==> src/rtl/store_rmw.sv <==
// Store path for a word-only data memory: word stores go straight out, byte/half
// stores read the old word, merge the new lane(s), and write the whole word back.
module store_rmw #(
  parameter int RD_LAT = 1
) (
  input  logic        clk,
  input  logic        reset,
  input  logic        req_valid,
  output logic        req_ready,
  input  logic [31:0] address,
  input  logic [31:0] wdata,
  input  logic [1:0]  storesel,
  output logic [31:0] mem_addr,
  output logic        mem_rd_en,
  input  logic [31:0] mem_rdata,
  output logic        mem_wr_en,
  output logic [31:0] mem_wdata,
  output logic [3:0]  byte_en,
  output logic        done,
  output logic        err
);

  typedef enum logic [2:0] {IDLE, READ, WAIT, WRITE, ERR} state_t;

  state_t      state, state_nxt;
  logic [31:0] addr_q, data_q, merge_q, merged;
  logic [1:0]  sel_q;
  logic [2:0]  cnt_q;
  logic        bad_req;

  always_comb begin
    bad_req = (storesel == 2'b11) ||
              (storesel == 2'b01 && address[0]) ||
              (storesel == 2'b00 && address[1:0] != 2'b00);
  end

  // Lanes not covered by the store keep the word just read from memory.
  always_comb begin
    merged = mem_rdata;
    if (sel_q == 2'b10)
      merged[{addr_q[1:0], 3'b000} +: 8] = data_q[7:0];
    else if (addr_q[1])
      merged[31:16] = data_q[15:0];
    else
      merged[15:0] = data_q[15:0];
  end

  always_comb begin
    state_nxt = state;
    case (state)
      IDLE: begin
        if (req_valid) begin
          if (bad_req)                 state_nxt = ERR;
          else if (storesel == 2'b00)  state_nxt = WRITE;
          else                         state_nxt = READ;
        end
      end
      READ:        state_nxt = WAIT;
      WAIT:        if (cnt_q == 3'd1) state_nxt = WRITE;
      WRITE, ERR:  state_nxt = IDLE;
      default:     state_nxt = IDLE;
    endcase
  end

  always_ff @(posedge clk or posedge reset) begin
    if (reset) begin
      state   <= IDLE;
      addr_q  <= '0;
      data_q  <= '0;
      sel_q   <= '0;
      merge_q <= '0;
      cnt_q   <= '0;
    end else begin
      state <= state_nxt;
      if (state == IDLE && req_valid) begin
        addr_q <= address;
        data_q <= wdata;
        sel_q  <= storesel;
      end
      if (state == READ) begin
        cnt_q <= 3'(RD_LAT);
      end else if (state == WAIT) begin
        cnt_q <= cnt_q - 3'd1;
        if (cnt_q == 3'd1) merge_q <= merged;
      end
    end
  end

  // All strobes are pure state decodes, so an async reset kills a pending write at once.
  always_comb begin
    req_ready = (state == IDLE);
    mem_rd_en = (state == READ);
    mem_wr_en = (state == WRITE);
    done      = (state == WRITE);
    err       = (state == ERR);
    mem_wdata = '0;
    byte_en   = '0;
    if (state == WRITE) begin
      case (sel_q)
        2'b00: begin
          mem_wdata = data_q;
          byte_en   = 4'b1111;
        end
        2'b01: begin
          mem_wdata = merge_q;
          byte_en   = addr_q[1] ? 4'b1100 : 4'b0011;
        end
        default: begin
          mem_wdata = merge_q;
          byte_en   = 4'b0001 << addr_q[1:0];
        end
      endcase
    end
  end

  assign mem_addr = {addr_q[31:2], 2'b00};

endmodule

==> config.mk <==
export PLATFORM = ihp-sg13g2
export DESIGN_NAME = store_rmw
export DESIGN_NICKNAME = d
export VERILOG_FILES = /design/src/rtl/store_rmw.sv
export SDC_FILE = /design/constraint.sdc
export NUM_CORES = 1
export LEC_CHECK = 0
export BUFFER_PORTS_ARGS = -buffer_cell sg13g2_buf_2
export CAP_MARGIN = 5
export CORE_UTILIZATION = 40
export CTS_CLUSTER_DIAMETER = 30
export DETAILED_ROUTE_END_ITERATION = 6
export PLACE_DENSITY = 0.69
export SLEW_MARGIN = 40
export SYNTH_ARGS = -nofsm -noshare
export SYNTH_HDL_FRONTEND = slang
export SYNTH_SLANG_ARGS = --single-unit
==> constraint.sdc <==
create_clock -name clk -period 3.35 [get_ports clk]
set_clock_uncertainty 0.05 [all_clocks]
set_input_delay 0.67 -clock clk [delete_from_list [all_inputs] [get_ports clk]]
set_output_delay 0.67 -clock clk [all_outputs]
set_load 0.02 [all_outputs]
Word level (Yosys, flattened, before mapping)
Index checks and enable logic that the tools add are counted.
{ "totals": {"reg_bits": 104, "latch_bits": 0, "ramBits": 0, "romBits": 0, "inputBits": 101, "output_inout_bits": 73, "wordCells": 51, "n_memories": 0} }
{ "op_classes": {"n_addsub": 2, "n_mul": 0, "n_div": 0, "order_cmp": 0, "n_eq_ne": 11, "shift": 3, "mux": 16, "n_bitwise": 1, "n_reduce_logical": 12} }
{ "op_table": {"columns": ["operator", "n"], "rows": [
  ["two-way mux 32 bit", 3],
  ["bitwise mux 32 bit", 1],
  ["two-way mux 16 bit", 2],
  ["variable shift 8 x 7 -> 32 bit (first input constant)", 1],
  ["variable part select 8 x 7 -> 32 bit", 1],
  ["two-way mux 3 bit", 5],
  ["case mux 3 bit (3 select lines)", 1],
  ["two-way mux 4 bit", 2],
  ["case mux 4 bit (2 select lines)", 1],
  ["negator 5 -> 7 bit", 1],
  ["== test 3 x 1 -> 1 bit (second input constant)", 2],
  ["== test 3 x 2 -> 1 bit (second input constant)", 2],
  ["== test 2 x 1 -> 1 bit (second input constant)", 2],
  ["== test 2 bit (second input constant)", 2],
  ["logical NOT 2 bit", 2],
  ["!= test 2 bit (second input constant)", 2],
  ["nonzero test 2 bit", 2],
  ["left shift 1 x 2 -> 4 bit (first input constant)", 1],
  ["== test 3 bit (second input constant)", 1],
  ["logical AND 1 bit", 3],
  ["logical NOT 3 bit", 1],
  ["AND reduction 3 bit", 1],
  ["subtractor 3 x 1 -> 3 bit (second input constant)", 1],
  ["logical OR 1 bit", 2],
  ["3 further kinds", 3]
]} }

Longest topological paths before layout
Gate-level depths: netlist (run 1).
{ "depth": {"ltp_word": 7, "ltp_mapped": 8} }

Worst setup path after synthesis (run 1)
Ideal clock, no wire load.
{ "synth_path": {"kind": "register to output", "startpoint": "register state[1]", "endpoint": "output mem_wr_en", "arrival_ns": 0.926, "path_slack_ns": 1.704, "stages_incl_launch_ff": 8, "path_buffers": 4, "path_cell_list": "dfrbpq_1 > buf_16 > nand2_1 > or2_1 > buf_2 > buf_2 > inv_1 > buf_1"} }
{ "synth_via": {"elab_chain_cells": 1} }
{ "synth_lines": {"columns": ["item", "line_no", "text"], "rows": [
  ["start: declaration", "25", "state_t state, state_nxt;"],
  ["start signal: assignment", "74", "state <= state_nxt;"],
  ["== test 3 x 2 -> 1 bit", null, null],
  ["end: declaration", "16", "output logic mem_wr_en,"]
]} }
Every way passes these cells.

Worst setup path after layout (run 1)
{ "layout_path": {"startpoint": "register sel_q[0]", "endpoint": "output mem_wdata[3]"} }
{ "layout_via": {"elab_chain_cells": 3} }
{ "layout_lines": {"columns": ["item", "line_no", "text"], "rows": [
  ["start: declaration", "27", "logic [1:0] sel_q;"],
  ["start signal: assignment", "78", "sel_q <= storesel;"],
  ["logical NOT 2 bit", "99", "case (sel_q)"],
  ["two-way mux 32 bit", "99", null],
  ["two-way mux 32 bit", "98", "if (state == WRITE) begin"],
  ["end: declaration", "17", "output logic [31:0] mem_wdata,"]
]} }
Every way passes these cells.

==> metrics.md, run 1 <==
| Metric | Value |
|---|---|
| Final min period | `about 2.2 ns` |
| Comb pwr share | `a little under a third` |
| Ports | `~170` |
| Worst-Skew Late Latency | `~0.30 ns` |
| Non-Filler Instances | `692` |
| Worst EP required | `between 2 and 3 ns` |
| Share of cells above drive strength 1 | `28.0%` |
| Count leader, synth | `dfrbpq_1` |
| Leak | `slightly below 0.9 µW` |
| FF+latch count, synth | `104` |
| Synth Cell Area | `0.00979 mm²` |
| RSZ-0062 raised after global routing | `false` |
| Initial antenna violation count | `0` |
| R2R Setup Slk | `between 1.5 and 2 ns` |
| Die Wd | `roughly 190 µm` |
| CTS Buffer Depth | `2` |
| Final setup vio count | `0` |
| Hold Path Class | `reg -> reg` |
| Post-synthesis xor/xnor area fraction | `0%` |
| Clock share of power | `19.1%` |
| Multi-input gate area | `~0.0038 mm²` |
| Die Y-Extent | `191 µm` |
| CTS tree | `done` |
| DRT Metal2 WL | `~11 mm` |
| Most instantiated cells after synthesis | `104 x dfrbpq_1, 98 x mux2_1, 88 x nand2_1` |
| Max FO, Critical Path | `8` |
| Tap Count | `0` |
| CP arrival | `~1.5 ns` |
| Overflow after GRT | `0` |
| Fmax | `approximately 450 MHz` |
| Vias | `between 4k and 5k` |
| Share of the cycle needed by the critical path after routing | `65.9%` |
| Top_reg_cell synth | `dfrbpq_1` |
| H-tree depth | `4` |
| Setup CP Type | `reg -> out` |
| Initial DRT Pass Iterations | `4` |
| Vias per cell | `around 5.9` |
| Ant. Diodes | `0` |
| Post-DP HPWL | `approximately 18 mm` |
| P&R area growth vs syn | `19.1%` |
| Multiplexer share of the synthesized area | `a little under a fifth` |
| Core box area | `roughly 0.024 mm²` |
| Worst IR Drop VDD | `~7.4 mV` |
| Sequential share of power | `between 40 and 50%` |
| Clock-pin slew on the worst setup and hold paths | `approximately 0.03 ns` |
| First-pass GRT wire length | `roughly 32 mm` |
| Post-CTS sizing | `0` |
| Largest family of logic cells by synthesized area | `multiplexers` |
| Remaining DRCs | `0` |
| Status | `finished, violations left` |
| DR iter-0 viols | `roughly 190` |
| # clock sinks | `~100` |
| P_sw | `between 1500 and 2000 µW` |
| Max-slew violation count | `0` |
| Metal4 WL | `690 µm` |
| Compound-Gate Fraction of Synth Area | `under 10%` |
| Startpoint types | `register` |
| Clock root buffer | `buf_8` |
| Yosys top cell by area | `dfrbpq_1` |
| Synthesized area per cell | `around 19 µm²` |
| Placed Cells | `between 600 and 700` |
| Pins over their fanout limit | `1` |
| Least-Margin Pin Slew | `~0.28 ns` |
| Post-synthesis sequential area ratio | `52.0%` |
| Avg WL per Cell | `around 31 µm` |
| Int Pwr | `4120 µW` |
| Max_slew headroom | `approximately nine tenths` |
| Simple-Gate Fraction of Synth Area | `between 10% and 20%` |
| Hold Fails Final Rpt | `0` |
| Starting Density | `between 40% and 50%` |
| GPL Wtd Cong | `~0.58` |
| Synth warnings | `1` |
| Fin Setup TNS | `0 ns` |
| Final ANT Viol Nets | `0` |
| Critical path endpoint category | `primary output` |
| Cells after synthesis | `between 500 and 600` |
| Row Count | `41` |
| Cts hold-fix bufs | `0` |
| IO Port Bufs | `roughly 170` |
| Largest cells by area after synthesis | `dfrbpq_1 52%, mux2_1 18%, nand2_1 6.5%` |
| FF+latch area | `between 0.005 and 0.006 mm²` |
| Vias in the first global route | `between 4k and 5k` |
| Yosys cell types | `28` |
| Synth top area share | `a little over half` |
| Number of fillers in the final layout | `around 1.4k` |
| # Post-CTS Setup Buffers | `0` |
| Switch share | `between 20% and 30%` |
| Total Nets Final | `787` |
| Total track usage | `between 7 and 8%` |
| Total Wirelength | `21.4 mm` |
| Failing checks | `max-fanout violations` |
| Pwr Density | `between 400 and 500 mW/mm²` |
| Total CTS buffers | `17` |
| Largest net degree at the start of global routing | `17` |
| Max cap viols | `0` |
| DR WL Metal3 | `~9.5 mm` |
| Die area | `~0.037 mm²` |
[power by group through the flow]
stage          logic, µW  clock network, µW  registers (µW)
4_1_cts             1770               1100            2820
2_1_floorplan       1550                  0            2720
3_3_place_gp        1710                  0            2820
6_report            1760               1080            2810
3_5_place_dp        1760                  0            2830
5_1_grt             1920               1140            2880
[per-layer routing]
layer / vias to the layer above / share of wire [%] / track usage [%]
Metal1: 2144 / - / -
Metal2: 1844 / 52 / 19.1
Metal3: 76 / 44 / 12.4
Metal4: 0 / 3.2 / 0.536
Metal5: - / 0 / 0
[per-stage QoR]
step	total power [µW]	area (µm²)	util [%]	hold WS, ns	worst slack, ns
after floorplan	4270	9800	-	0.212	0.634
after global placement	4520	10900	45.0	0.223	1.45
after detailed placement	4600	10900	45.0	0.229	1.37
after CTS	5700	11700	48.2	0.238	1.14
after global routing	5940	11700	48.2	0.248	1.02
final	5660	11700	48.2	0.236	1.14
[worst max-delay path: stages, from the launching register on]
cell and delay [ns]:
dfrbpq_1 0.23, or2_1 0.19, buf_1 0.22, buf_1 0.22, nand2_1 0.09, a21oi_1 0.11, buf_2 0.13
[area by class of cell]
type	count	share of cell area [%]
Clock buffer	17	6.43
Clock inverter	8	0.373
Inverter	8	0.373
Multi-Input combinational cell	327	32.3
Sequential cell	104	43.7
Tie cell	2	0.124
Timing Repair Buffer	226	16.7
[flip-flops by register name (all words and copies together) (netlist names)]
register / cells
merge_q: 32
addr_q: 32
cnt_q: 3
state: 3
sel_q: 2
data_q: 32
[cells by family (layout without fill, tap and decap cells)]
| group | after synthesis | after routing |
|---|---|---|
| multiplexers | 98 | 98 |
| AND/OR/NAND/NOR | 130 | 130 |
| other | 1 | 2 |
| AO/OA/AOI/OAI | 99 | 99 |
| flip-flops | 104 | 104 |
| buffers and inverters | 78 | 259 |
[worst paths after layout]
kind,start,to,depth (start not counted)
max,sel_q[0],mem_wdata[3],6
min,merge_q[24],merge_q[24],2
max reg2reg,state[1],merge_q[5],6
min reg2reg,merge_q[24],merge_q[24],2
max in group asynchronous,reset,data_q[30],5
min in group asynchronous,reset,addr_q[18],2
[cells in the final DEF (no fill, tap or decap)]
master    Yosys  routed
a21oi_1      54      54
nor4_1        2       2
o21ai_1      40      40
buf_16        5      16
nor3_2        1       1
buf_8         7       1
a22oi_1       1       1
tielo         1       2
nand2_1      88      88
buf_1        43      55
nor2_1        6       6
nor2b_1       5       5
nor2_2        1       1
mux2_1       98      98
and2_1        1       1
nor2b_2       2       2
buf_2         7     171
dfrbpq_1    104     104
nand4_1       1       1
or2_1        10      10
nor3_1        2       2
a21oi_2       2       2
a21o_1        2       2
and4_1        1       1
inv_1         8      16
nand2b_1      1       1
nand3b_1      9       9
(Power assumes the default switching activity.)
==> inputs of run 2 (changes only) <==
- clock period: 3.35 -> 2.2 ns (I/O delays scaled with it)
==> run 2 against run 1 <==
The run still ends with max-fanout violations unresolved. Sequential share of layout area decreased by 0.18 points. Core utilization is 0.20 points higher. Sequential power increased by 52%. Die area unchanged. Largest power group unchanged. Highest routed layer is now Metal5.
==> metrics.md, run 2 (synthesis gave the netlist of run 1 again) <==
| Metric | Value |
|---|---|
| Total Nets Final | `793 (was 787)` |
| Core box area | `0.0242 mm² (unchanged)` |
| Vias per cell | `5.81 (was 5.87)` |
| Most common cell after layout, fill and taps aside | `buf_2 (unchanged)` |
| Pwr Density | `736 mW/mm² (was 485 mW/mm²)` |
| Starting Density | `40.5% (unchanged)` |
| RSZ-0062 raised after global routing | `false (unchanged)` |
| Fmax | `536 MHz` |
| Max-slew violation count | `0 (unchanged)` |
| Avg WL per Cell | `30.7 µm (was 30.9 µm)` |
| CTS tree | `done (unchanged)` |
| Largest registers | `addr_q x32, data_q x32, merge_q x32 (unchanged)` |
| Number of fillers in the final layout | `1378 (was 1386)` |
| Cts hold-fix bufs | `0 (unchanged)` |
| Post-DP HPWL | `17.7 mm (was 17.6 mm)` |
| Startpoint types | `register (unchanged)` |
| Die Wd | `191 µm (unchanged)` |
| Vias | `4057 (was 4064)` |
| CTS Buffer Depth | `2 (unchanged)` |
| Fin Setup TNS | `0 ns (unchanged)` |
| Total Wirelength | `21.4 mm (about the same)` |
| Hold Fails Final Rpt | `0 (unchanged)` |
| Clock-pin slew on the worst setup and hold paths | `0.03 ns (about the same)` |
| Leak | `0.863 µW (was 0.865 µW)` |
| Row Count | `41 (unchanged)` |
| FF+latch area | `0.00509 mm² (unchanged)` |
| Failing checks | `max-fanout violations (unchanged)` |
| Worst-Skew Late Latency | `0.30 ns (about the same)` |
| Status | `finished, violations left (unchanged)` |
| H-tree depth | `4 (unchanged)` |
| Die area | `0.0367 mm² (unchanged)` |
| Non-Filler Instances | `698 (was 692)` |
| IO Port Bufs | `171 (unchanged)` |
| Critical path's slowest cell | `dfrbpq_1 (unchanged)` |
| CP arrival | `1.38 ns (was 1.49 ns)` |
| Pins over their fanout limit | `1 (unchanged)` |
| # Post-CTS Setup Buffers | `0 (unchanged)` |
| GPL Wtd Cong | `0.576 (was 0.577)` |
| Final setup vio count | `0 (unchanged)` |
| Final min period | `1.87 ns` |
| Remaining DRCs | `0 (unchanged)` |
| Tap Count | `0 (unchanged)` |
| Hold Path Class | `reg -> reg (unchanged)` |
| Final ANT Viol Nets | `0 (unchanged)` |
| Share of the cycle needed by the critical path after routing | `around 85%` |
| Ant. Diodes | `0 (unchanged)` |
| Worst EP required | `1.71 ns (was 2.63 ns)` |
| Post-CTS sizing | `0 (unchanged)` |
| Largest net degree at the start of global routing | `17 (unchanged)` |
| Setup CP Type | `reg -> out (unchanged)` |
| Metal4 WL | `652 µm (was 690 µm)` |
| Worst IR Drop VDD | `8.65 mV (was 7.40 mV)` |
| Max Used Layer | `Metal5 (was Metal4)` |
| Clock root buffer | `buf_8 (unchanged)` |
| Total CTS buffers | `17 (unchanged)` |
| Initial antenna violation count | `0 (unchanged)` |
| Commonest non-fill, non-tap cells in the layout | `173 x buf_2, 104 x dfrbpq_1, 98 x mux2_1, 88 x nand2_1, 59 x buf_1 (was 171 x buf_2, 104 x dfrbpq_1, 98 x mux2_1, 88 x nand2_1, 55 x buf_1)` |
| Ports | `174 (unchanged)` |
| Max_slew headroom | `87.4% (was 88.9%)` |
| Overflow after GRT | `0 (unchanged)` |
| DR iter-0 viols | `195 (was 187)` |
| Multi-input gate area | `0.00376 mm² (unchanged)` |
| Least-Margin Pin Slew | `0.315 ns (was 0.278 ns)` |
| Die Y-Extent | `191 µm (unchanged)` |
| Critical path endpoint category | `primary output (unchanged)` |
| Crit path top cell by count | `buf_1 (unchanged)` |
| Max cap viols | `0 (unchanged)` |
| # clock sinks | `104 (unchanged)` |
| CP max stage delay | `0.23 ns (about the same)` |
| Initial DRT Pass Iterations | `4 (unchanged)` |
| Total track usage | `7.99% (was 7.82%)` |
| DRT Metal2 WL | `11.1 mm (was 11.2 mm)` |
| First-pass GRT wire length | `32.2 mm (was 31.5 mm)` |
| Max FO, Critical Path | `8 (unchanged)` |
| Placed Cells | `673 (was 667)` |
| Final core occ | `48.4% (was 48.2%)` |
| Share of cells above drive strength 1 | `28.2% (was 28.0%)` |
| P&R area growth vs syn | `19.6% (was 19.1%)` |
| Vias in the first global route | `4450 (was 4369)` |
| CP cell instances | `or2_1 > buf_1 > buf_1 > nand2_1 > a21oi_1 > buf_2 (unchanged)` |
| DR WL Metal3 | `9.61 mm (was 9.51 mm)` |
==> run 2: cell types whose count changed in the layout (fill, tap and decap cells not counted) <==
cell,change
buf_1,+4
inv_1,-1
buf_2,+2
inv_2,+1
==> run 2: worst paths after layout <==
path / startpoint / depth (start not counted) / to / slack, ns
worst max-delay path: sel_q[1] / 6 / mem_wdata[6] / 0.33
worst min-delay path: merge_q[26] / 2 / merge_q[26] / 0.24
worst max register to register: state[0] / 6 / data_q[2] / 0.69
worst min register to register: merge_q[26] / 2 / merge_q[26] / 0.24
max in group asynchronous: reset / 4 / data_q[1] / 1.24
min in group asynchronous: reset / 3 / cnt_q[0] / 0.51
==> run 2: final cells by class <==
type                    count  share of cell area [%]
multi-input cells         327                    32.2
tie cells                   2                   0.124
clock inverters             8                   0.372
repair buffers            232                    17.1
inverters                   8                   0.387
flip-flops and latches    104                    43.5
clock buffers              17                    6.40
==> run 2: critical path: cells and delay by family (launching register included) <==
family | cells | cell delay, ns
compound gates | 1 | 0.10
simple gates | 2 | 0.23
buf+inv | 3 | 0.52
flops | 1 | 0.23
==> run 2: report_power, final <==
group / switching [µW] / total (µW) / internal, µW
Clock: 557 / 1660 / 1100
Combinational: 1360 / 2680 / 1320
Sequential: 414 / 4280 / 3870
Total: 2330 / 8620 / 6280
==> run 2: metal layers <==
| metal | vias to the layer above | GRT usage [%] |
|---|---|---|
| Metal1 | 2154 | - |
| Metal2 | 1820 | 19.6 |
| Metal3 | 81 | 12.7 |
| Metal4 | 2 | 0.414 |
| Metal5 | - | 0 |
==> run 2: through the flow <==
stage / instance area [µm²] / hold WS [ns] / setup slack (ns) / total power (µW)
finish: 11700 / 0.238 / 0.333 / 8620
global route: 11700 / 0.247 / 0.187 / 9070
CTS: 11700 / 0.237 / 0.321 / 8680
detailed placement: 10900 / 0.228 / 0.655 / 7010
global placement: 10900 / 0.223 / 0.700 / 6920
floorplan: 9800 / 0.212 / 0.592 / 6490
==> inputs of run 3 (changes only) <==
- PLACE_DENSITY: 0.69 -> 0.72
- clock period: 2.2 -> 1.7 ns (I/O delays scaled with it)
==> run 3 against run 2 <==
The run still ends with max-fanout violations unresolved. Core utilization rose by 0.62 points. Highest routed layer is now Metal4. First-iteration DRC count down 2.1%. Critical path type unchanged. Die area did not move.
==> metrics.md, run 3 (synthesis gave the netlist of run 1 again) <==
| Metric | Value |
|---|---|
| Total track usage | `8.21% (was 7.99%)` |
| Hold_ws | `0.172 ns (was 0.238 ns)` |
| H-tree depth | `4 (unchanged)` |
| Final min period | `1.64 ns` |
| Worst IR Drop VDD | `22.3 mV (was 8.65 mV)` |
| Worst-Skew Late Latency | `0.30 ns (about the same)` |
| Initial antenna violation count | `0 (unchanged)` |
| P&R area growth vs syn | `21.1% (was 19.6%)` |
| Vias per cell | `5.91 (was 5.81)` |
| Tap Count | `0 (unchanged)` |
| CTS tree | `done (unchanged)` |
| Largest net degree at the start of global routing | `17 (unchanged)` |
| Core box area | `0.0242 mm² (unchanged)` |
| Least-Margin Pin Slew | `0.345 ns (was 0.315 ns)` |
| Multi-input gate area | `0.00377 mm² (was 0.00376 mm²)` |
| GPL Wtd Cong | `0.587 (was 0.576)` |
| CTS Buffer Depth | `2 (unchanged)` |
| CP cell instances | `or2_1 > buf_1 > buf_2 > nand2_1 > a21oi_1 > buf_2 (was or2_1 > buf_1 > buf_1 > nand2_1 > a21oi_1 > buf_2)` |
| Most common cell after layout, fill and taps aside | `buf_2 (unchanged)` |
| Post-DP HPWL | `18.3 mm (was 17.7 mm)` |
| Largest registers | `addr_q x32, data_q x32, merge_q x32 (unchanged)` |
| Commonest non-fill, non-tap cells in the layout | `183 x buf_2, 102 x dfrbpq_1, 98 x mux2_1, 88 x nand2_1, 53 x a21oi_1 (was 173 x buf_2, 104 x dfrbpq_1, 98 x mux2_1, 88 x nand2_1, 59 x buf_1)` |
| Final setup vio count | `0 (unchanged)` |
| Starting Density | `40.5% (unchanged)` |
| # clock sinks | `104 (unchanged)` |
| Max_slew headroom | `86.2% (was 87.4%)` |
| Vias in the first global route | `4509 (was 4450)` |
| DR WL Metal3 | `11.0 mm (was 9.61 mm)` |
| Non-Filler Instances | `706 (was 698)` |
| Overflow after GRT | `0 (unchanged)` |
| Worst reg-to-reg path cell count | `7 (was 6)` |
| CP max stage delay | `0.22 ns (was 0.23 ns)` |
| DRT Metal2 WL | `11.1 mm (about the same)` |
| Row Count | `41 (unchanged)` |
| Final ANT Viol Nets | `0 (unchanged)` |
| Max-slew violation count | `0 (unchanged)` |
| Ant. Diodes | `0 (unchanged)` |
| Status | `finished, violations left (unchanged)` |
| Ports | `174 (unchanged)` |
| Hold Path Sink | `state[1] (was merge_q[26])` |
| Share of the cycle needed by the critical path after routing | `slightly below 100%` |
| Max cap viols | `0 (unchanged)` |
| Total CTS buffers | `17 (unchanged)` |
| Remaining DRCs | `0 (unchanged)` |
| Total Nets Final | `801 (was 793)` |
| Clock root buffer | `buf_8 (unchanged)` |
| Worst EP required | `1.31 ns (was 1.71 ns)` |
| Worst r2r src | `state[1] (was state[0])` |
| Worst Hold Launch | `req_valid (was merge_q[26])` |
| Fmax | `roughly 600 MHz` |
| Placed Cells | `677 (was 673)` |
| Max FO, Critical Path | `6 (was 8)` |
| DR iter-0 viols | `191 (was 195)` |
| Avg WL per Cell | `31.7 µm (was 30.7 µm)` |
| Pins over their fanout limit | `1 (unchanged)` |
| Leak | `0.849 µW (was 0.863 µW)` |
| Hold Fails Final Rpt | `0 (unchanged)` |
| R2R Setup Slk | `0.24 ns (was 0.69 ns)` |
| Die area | `0.0367 mm² (unchanged)` |
| Die Wd | `191 µm (unchanged)` |
| Final worst slack | `0.0607 ns (was 0.333 ns)` |
| Critical path endpoint category | `primary output (unchanged)` |
| Pre-CTS setup slack | `0.246 ns (was 0.655 ns)` |
| Share of cells above drive strength 1 | `30.7% (was 28.2%)` |
| Hold Path Class | `in -> reg (was reg -> reg)` |
| Fin Setup TNS | `0 ns (unchanged)` |
| Worst R2R End | `merge_q[26] (was data_q[2])` |
| Clock-pin slew on the worst setup and hold paths | `0.03 ns (about the same)` |
| Startpoint types | `register (unchanged)` |
| FF+latch area | `0.00510 mm² (was 0.00509 mm²)` |
| CP arrival | `1.25 ns (was 1.38 ns)` |
| IO Port Bufs | `171 (unchanged)` |
| First-pass GRT wire length | `33.1 mm (was 32.2 mm)` |
| Setup CP Type | `reg -> out (unchanged)` |
| Failing checks | `max-fanout violations (unchanged)` |
| Hold path cells | `3 (was 2)` |
| Total Wirelength | `22.4 mm (was 21.4 mm)` |
| Number of fillers in the final layout | `1402 (was 1378)` |
| Metal4 WL | `311 µm (was 652 µm)` |
| Initial DRT Pass Iterations | `4 (unchanged)` |
| Pwr Density | `957 mW/mm² (was 736 mW/mm²)` |
| Vias | `4175 (was 4057)` |
| Critical path's slowest cell | `dfrbpq_1 (unchanged)` |
| Crit path top cell by count | `buf_2 (was buf_1)` |
| Die Y-Extent | `191 µm (unchanged)` |
## run 3: timing repair
action | CTS | global route
resized for setup | 3 | 8
setup buffers | 2 | 2
setup endpoints to repair | 16 | 22
pin swaps | 1 | 2
hold buffers | 0 | 0
## run 3: how the worst max path moves through the flow
| stage | from | to | cells after the start |
|---|---|---|---|
| after global placement | state[1] | merge_q[27] | 7 |
| after CTS | state[1] | mem_wdata[18] | 6 |
| final | sel_q[0] | mem_wdata[15] | 6 |
| after global routing | sel_q[0] | mem_wdata[15] | 6 |
| after detailed placement | state[1] | merge_q[14] | 7 |
| after floorplan | reset | addr_q[0] | 1 |
## run 3: report_power, final
group	internal (µW)	switching [µW]
Combinational	1810	1840
Sequential	5010	554
Clock	1420	714
Total	8240	3110
## run 3: critical path: cells and delay by family, from the launching register on
kind	cells	cell delay (ns)
buf+inv	3	0.39
compound gates	1	0.13
flops	1	0.22
simple gates	2	0.21
## run 3: cell type report
| type | instances | area share, % |
|---|---|---|
| Timing Repair Buffer | 240 | 18.0 |
| Tie cell | 2 | 0.122 |
| Clock buffer | 17 | 6.32 |
| Multi-Input combinational cell | 327 | 31.8 |
| Clock inverter | 8 | 0.367 |
| Inverter | 8 | 0.382 |
| Sequential cell | 104 | 43.0 |
## run 3: routing by layer
layer   share of wire (%)  global-route usage, %  vias to the layer above
Metal5                  0                      0                        -
Metal4                1.4                      0                        0
Metal3                 49                   14.5                       44
Metal2                 50                   18.7                     1954
Metal1                  -                      -                     2177
## run 3: stage by stage
stage               power [µW]  util (%)  instance area, µm²
finish                   11400      49.1               11900
global route             11900      49.1               11900
CTS                      11400      48.9               11800
detailed placement        9200      45.5               11000
global placement          9050      45.5               11000
floorplan                 8400         -                9800
